### config.mk
export PLATFORM = ihp-sg13g2
export DESIGN_NAME = seq_divider
export DESIGN_NICKNAME = d
export VERILOG_FILES = /design/src/rtl/seq_divider.sv
export SDC_FILE = /design/constraint.sdc
export NUM_CORES = 1
export LEC_CHECK = 0
export ABC_AREA = 1
export BUFFER_PORTS_ARGS = -buffer_cell sg13g2_buf_2
export CORE_MARGIN = 24
export CORE_UTILIZATION = 44
export CTS_CLUSTER_DIAMETER = 30
export DETAILED_ROUTE_END_ITERATION = 10
export GPL_TIMING_DRIVEN = 0
export PLACE_DENSITY = 0.68
export SKIP_CTS_REPAIR_TIMING = 1
export SYNTH_ARGS = -nofsm -noshare
export SYNTH_HDL_FRONTEND = slang
export SYNTH_SLANG_ARGS = --single-unit
export TNS_END_PERCENT = 100
### constraint.sdc
create_clock -name clk -period 1.2 [get_ports clk]
set_clock_uncertainty 0.1 [all_clocks]
set_input_delay 0.24 -clock clk [delete_from_list [all_inputs] [get_ports clk]]
set_output_delay 0.24 -clock clk [all_outputs]
set_load 0.01 [all_outputs]
### src/rtl/seq_divider.sv
// Multi-cycle unsigned restoring divider: one trial subtraction per clock,
// start/done handshake, divide-by-zero flagged with an all-ones quotient.
module seq_divider #(
    parameter int WIDTH = 4
) (
    input  logic             clk,
    input  logic             rst_n,
    input  logic             start,
    input  logic [WIDTH-1:0] A,
    input  logic [WIDTH-1:0] B,
    output logic             busy,
    output logic             done,
    output logic [WIDTH-1:0] Q,
    output logic [WIDTH-1:0] R,
    output logic             div_by_zero
);
    localparam int CW = $clog2(WIDTH + 1);

    typedef enum logic [1:0] {S_IDLE, S_RUN, S_DONE} state_t;

    state_t           state_q;
    logic [CW-1:0]    count_q;
    // The partial remainder never exceeds B-1, so its top bit is always zero
    // and only the low WIDTH bits are stored.
    logic [WIDTH-1:0] p_q;
    logic [WIDTH-1:0] d_q;
    logic [WIDTH-1:0] b_q;
    logic [WIDTH-1:0] q_q;
    logic [WIDTH-1:0] r_q;
    logic             dbz_q;
    logic             busy_q;
    logic             done_q;

    logic [WIDTH:0]   shifted_d;
    logic [WIDTH:0]   trial_d;
    logic             qbit_d;
    logic [WIDTH-1:0] p_d;
    logic [WIDTH-1:0] d_d;

    always_comb begin
        shifted_d = {p_q, d_q[WIDTH-1]};
        trial_d   = shifted_d - {1'b0, b_q};
        qbit_d    = ~trial_d[WIDTH];
        p_d       = qbit_d ? trial_d[WIDTH-1:0] : shifted_d[WIDTH-1:0];
        d_d       = {d_q[WIDTH-2:0], qbit_d};
    end

    always_ff @(posedge clk) begin
        if (!rst_n) begin
            state_q <= S_IDLE;
            count_q <= '0;
            p_q     <= '0;
            d_q     <= '0;
            b_q     <= '0;
            q_q     <= '0;
            r_q     <= '0;
            dbz_q   <= 1'b0;
            busy_q  <= 1'b0;
            done_q  <= 1'b0;
        end else begin
            case (state_q)
                S_IDLE, S_DONE: begin
                    if (start) begin
                        b_q <= B;
                        d_q <= A;
                        p_q <= '0;
                        if (B != '0) begin
                            state_q <= S_RUN;
                            count_q <= CW'(WIDTH);
                            q_q     <= '0;
                            r_q     <= '0;
                            dbz_q   <= 1'b0;
                            busy_q  <= 1'b1;
                            done_q  <= 1'b0;
                        end else begin
                            state_q <= S_DONE;
                            q_q     <= '1;
                            r_q     <= A;
                            dbz_q   <= 1'b1;
                            busy_q  <= 1'b0;
                            done_q  <= 1'b1;
                        end
                    end else begin
                        state_q <= S_IDLE;
                        busy_q  <= 1'b0;
                        done_q  <= 1'b0;
                    end
                end
                S_RUN: begin
                    p_q     <= p_d;
                    d_q     <= d_d;
                    count_q <= count_q - CW'(1);
                    if (count_q == CW'(1)) begin
                        state_q <= S_DONE;
                        q_q     <= d_d;
                        r_q     <= p_d;
                        busy_q  <= 1'b0;
                        done_q  <= 1'b1;
                    end
                end
                default: begin
                    state_q <= S_IDLE;
                    busy_q  <= 1'b0;
                    done_q  <= 1'b0;
                end
            endcase
        end
    end

    assign busy        = busy_q;
    assign done        = done_q;
    assign Q           = q_q;
    assign R           = r_q;
    assign div_by_zero = dbz_q;
endmodule

==> flow_metrics.py <==
metrics = {
    "drt": {
        "dr.pass1.iters": 4,
        "ant_nets": 0,
        "route.vias.total": 1201,
        "routedWlPerCell_um": 21.59,
        "dr_wl_metal3_mm": 2.173,
        "wirelength_metal2_mm": 2.396,
        "drt-total-wl_mm": 4.706,
        "wl_metal4_um": 136,
        "drt_iter0_markers": 108,
        "viasPerCell": 5.509,
        "drc": 0,
    },
    "synthesis": {
        "ys_ff_latch": 26,
        "postSynthCellCount": 152,
        "ys_types": 21,
        "ys_seq_area_share_pct": 53.51,
        "avgSynthCellArea_um2": 15.66,
        "yosysWarningCount": 1,
        "syn-cell-area_um2": 2380,
    },
    "placed_design": {
        "dp_slack_ns": -0.3376,
        "placed_area_um2": 2787,
        "port_buffers": 20,
        "dp_hpwl_mm": 3.655,
        "gp_congestion": 0.4854,
        "placed_cells": 203,
    },
    "global_route": {
        "grt_pass1_vias": 1197,
        "grt_max_degree": 9,
        "gr-usage-metal2_pct": 10.99,
        "gr-usage-metal4_pct": 0,
        "globalRouteOverflowTotal": 0,
        "grt_pass1_wl_mm": 7.236,
        "grt_use_total_pct": 4.550,
        "antenna_found_initial": 0,
        "grt_most_used_layer": "Metal2",
        "grt_util_metal3_pct": 7.589,
    },
    "floorplan": {
        "initial_core_util_pct": 47.64,
        "row_count": 18,
        "coreArea_um2": 4997,
        "ios": 22,
        "floorplan.die_area_um2": 14780,
        "nWellTaps": 0,
        "dieHeight_um": 121.6,
        "fp.dieW_um": 121.6,
    },
    "power_and_ir_drop": {
        "p_leak_nw": 134.0,
        "p_seq_share_pct": 62.7,
        "power_density_nw_per_um2": 698.6,
        "power_mw": 2.128,
        "intPower_mw": 1.641,
        "pwr-share-comb_pct": 20.9,
        "switchingPower_mw": 0.4875,
        "peakVddDrop_mv": 4.619,
        "clockPowerShare_pct": 16.4,
        "swShare_pct": 22.91,
    },
    "worst_setup_path": {
        "r2r_setup_slack_ns": -0.12,
        "cp_common_cell": "nand2_2",
        "worst-setup-path-type": "register to register",
        "crit_chain": "inv_2, nor2_2, o21ai_1, nand2_1, nand2_2, nand2_2, nand2_2, nand2_2, nand2_2, buf_8, nand2_2, nand2_2, nand3_1, a21oi_1",
        "endpoint": "R[0]$_SDFFE_PN0P_",
        "timing.rr.start": "b_q[0]$_SDFFE_PN0P_",
        "cp_slowest_cell": "dfrbpq_2",
        "r2r_cells": 14,
        "crit_start": "b_q[0]$_SDFFE_PN0P_",
        "cp_max_fo": 8,
        "end_kind": "register",
        "crit_required_ns": 1.18,
        "crit_cells": 14,
        "slowest_delay_ns": 0.19,
        "rr_endpoint": "R[0]$_SDFFE_PN0P_",
        "cp.arrival_ns": 1.30,
        "cp_num_buf_inv": 2,
        "start_kind": "register",
        "cp_top_family": "simple AND/OR/NAND/NOR gates",
    },
    "outcome": {
        "violations": "setup timing",
        "status": "finished with violations",
    },
    "layout": {
        "area_growth_pct": 27.97,
        "nNetsFinal": 229,
        "fin_cells": 218,
        "fin_area_um2": 3046,
        "antennaDiodeCount": 0,
        "drive_gt1_share_pct": 27.06,
        "fillers": 288,
    },
    "sta": {
        "fin_crit_sh_pct": 110.3,
        "setup_viol": 10,
        "setup_slack_ns": -0.1236,
        "fin_crit_ns": 1.324,
        "tightestPinTransition_ns": 0.1780,
        "max_freq_mhz": 755.5,
        "hold_viol": 0,
        "relSlewSlack_pct": 92.90,
        "slew_violations": 0,
        "setup_tns_ns": -0.9762,
        "rsz0062_at_grt": "yes",
        "drv_fanout": 0,
    },
    "min_path": {
        "min_path_type": "input pin to register",
        "min-delay-start": "B[1]",
        "hold_depth": 3,
    },
    "clock_tree": {
        "cts-root-buf": "buf_4",
        "clock_path_buffers": 2,
        "cts_max_level": 2,
        "clk-insertion-delay-late_ns": 0.20,
        "tritoncts": "built",
        "cts_buffers": 5,
        "clk_pin_slew_ns": 0.05,
        "clock-sinks": 26,
    },
    "job": {
        "drv_cap": 0,
    },
}
## through the flow
stage / hold slack [ns] / utilization (%)
final: 0.1578 / 60.97
after global placement: 0.1902 / 54.90
after floorplan: 0.1767 / -
after detailed placement: 0.1961 / 55.77
after global routing: 0.1405 / 60.97
after CTS: 0.1512 / 57.44
## flip-flops by register name (all words and copies together), names as in the netlist
name / cells
Q: 4
R: 4
b_q: 4
count_q: 3
d_q: 4
div_by_zero: 1
done: 1
p_q: 4
state_q: 1
## per-layer routing
layer   up-vias  part of all wire, %
Metal5        -                    0
Metal4        0                  2.9
Metal3       30                   46
Metal2      525                   51
Metal1      646                    -
## area by class of cell
type	count	area [um2]	area share, %
Buffer	5	45.36	1.489
Clock buffer	5	72.58	2.382
Clock inverter	2	10.89	0.3574
Inverter	17	108.9	3.574
Multi-Input combinational cell	103	1005	33.00
Sequential cell	26	1281	42.05
Tie cell	26	188.7	6.194
Timing Repair Buffer	34	333.9	10.96
## logic make-up (layout without fill, tap and decap cells)
kind of cell	count (synthesis)	count (layout)	synth area share (%)
AO/OA/AOI/OAI	57	57	22.71
flip-flops	26	26	53.51
XOR/XNOR	5	5	3.049
buffers and inverters	22	63	5.945
other	1	26	0.3049
AND/OR/NAND/NOR	41	41	14.48
## synth_stat cells
master	number	area [um2]
o21ai_1	21	190.5
a221oi_1	4	58.06
dfrbpq_1	26	1274
nor2_1	8	58.06
nand2_1	17	123.4
nor3_1	1	9.072
tiehi	1	7.258
nand4_1	1	10.89
a22oi_1	1	10.85
nor4_1	1	10.89
nor2_2	2	21.77
buf_1	3	21.77
a21oi_1	31	281.2
buf_2	1	9.072
inv_2	2	14.52
nand3_1	4	36.29
inv_1	15	81.65
nand2b_1	1	9.072
xnor2_1	5	72.58
buf_4	1	14.52
nand2_2	6	65.32
## power groups by stage
stage               Clock, mW  Combinational, mW  Sequential [mW]
finish                  0.349              0.445             1.33
global route            0.394              0.494             1.34
CTS                     0.360              0.345             1.33
detailed placement          0              0.343             1.35
global placement            0              0.323             1.34
floorplan                   0              0.226             1.34
## worst min-delay path by stage
stage / to
finish: b_q[1]$_SDFFE_PN0P_
floorplan: b_q[1]$_SDFFE_PN0P_
global route: b_q[1]$_SDFFE_PN0P_
CTS: b_q[1]$_SDFFE_PN0P_
detailed placement: b_q[1]$_SDFFE_PN0P_
global placement: b_q[1]$_SDFFE_PN0P_
## cells in the final DEF (no fill, tap or decap), types with 5 or more instances in the layout
master     n
a21oi_1   27
buf_1     13
buf_2     22
buf_4      6
dfrbpq_1  22
inv_1     14
nand2_1   14
nand2_2    9
nor2_2     6
o21ai_1   21
tiehi     26
xnor2_1    5
## worst register-to-register path: cells and delay by family, from the launching register on
kind                   cells  stage delay [ns]
and+or+nand+nor           10             0.54
AOI/OAI and AO/OA          2             0.22
buffers and inverters      2             0.13
DFF                        1             0.19
Note: power is estimated with default switching activity, not from simulation.
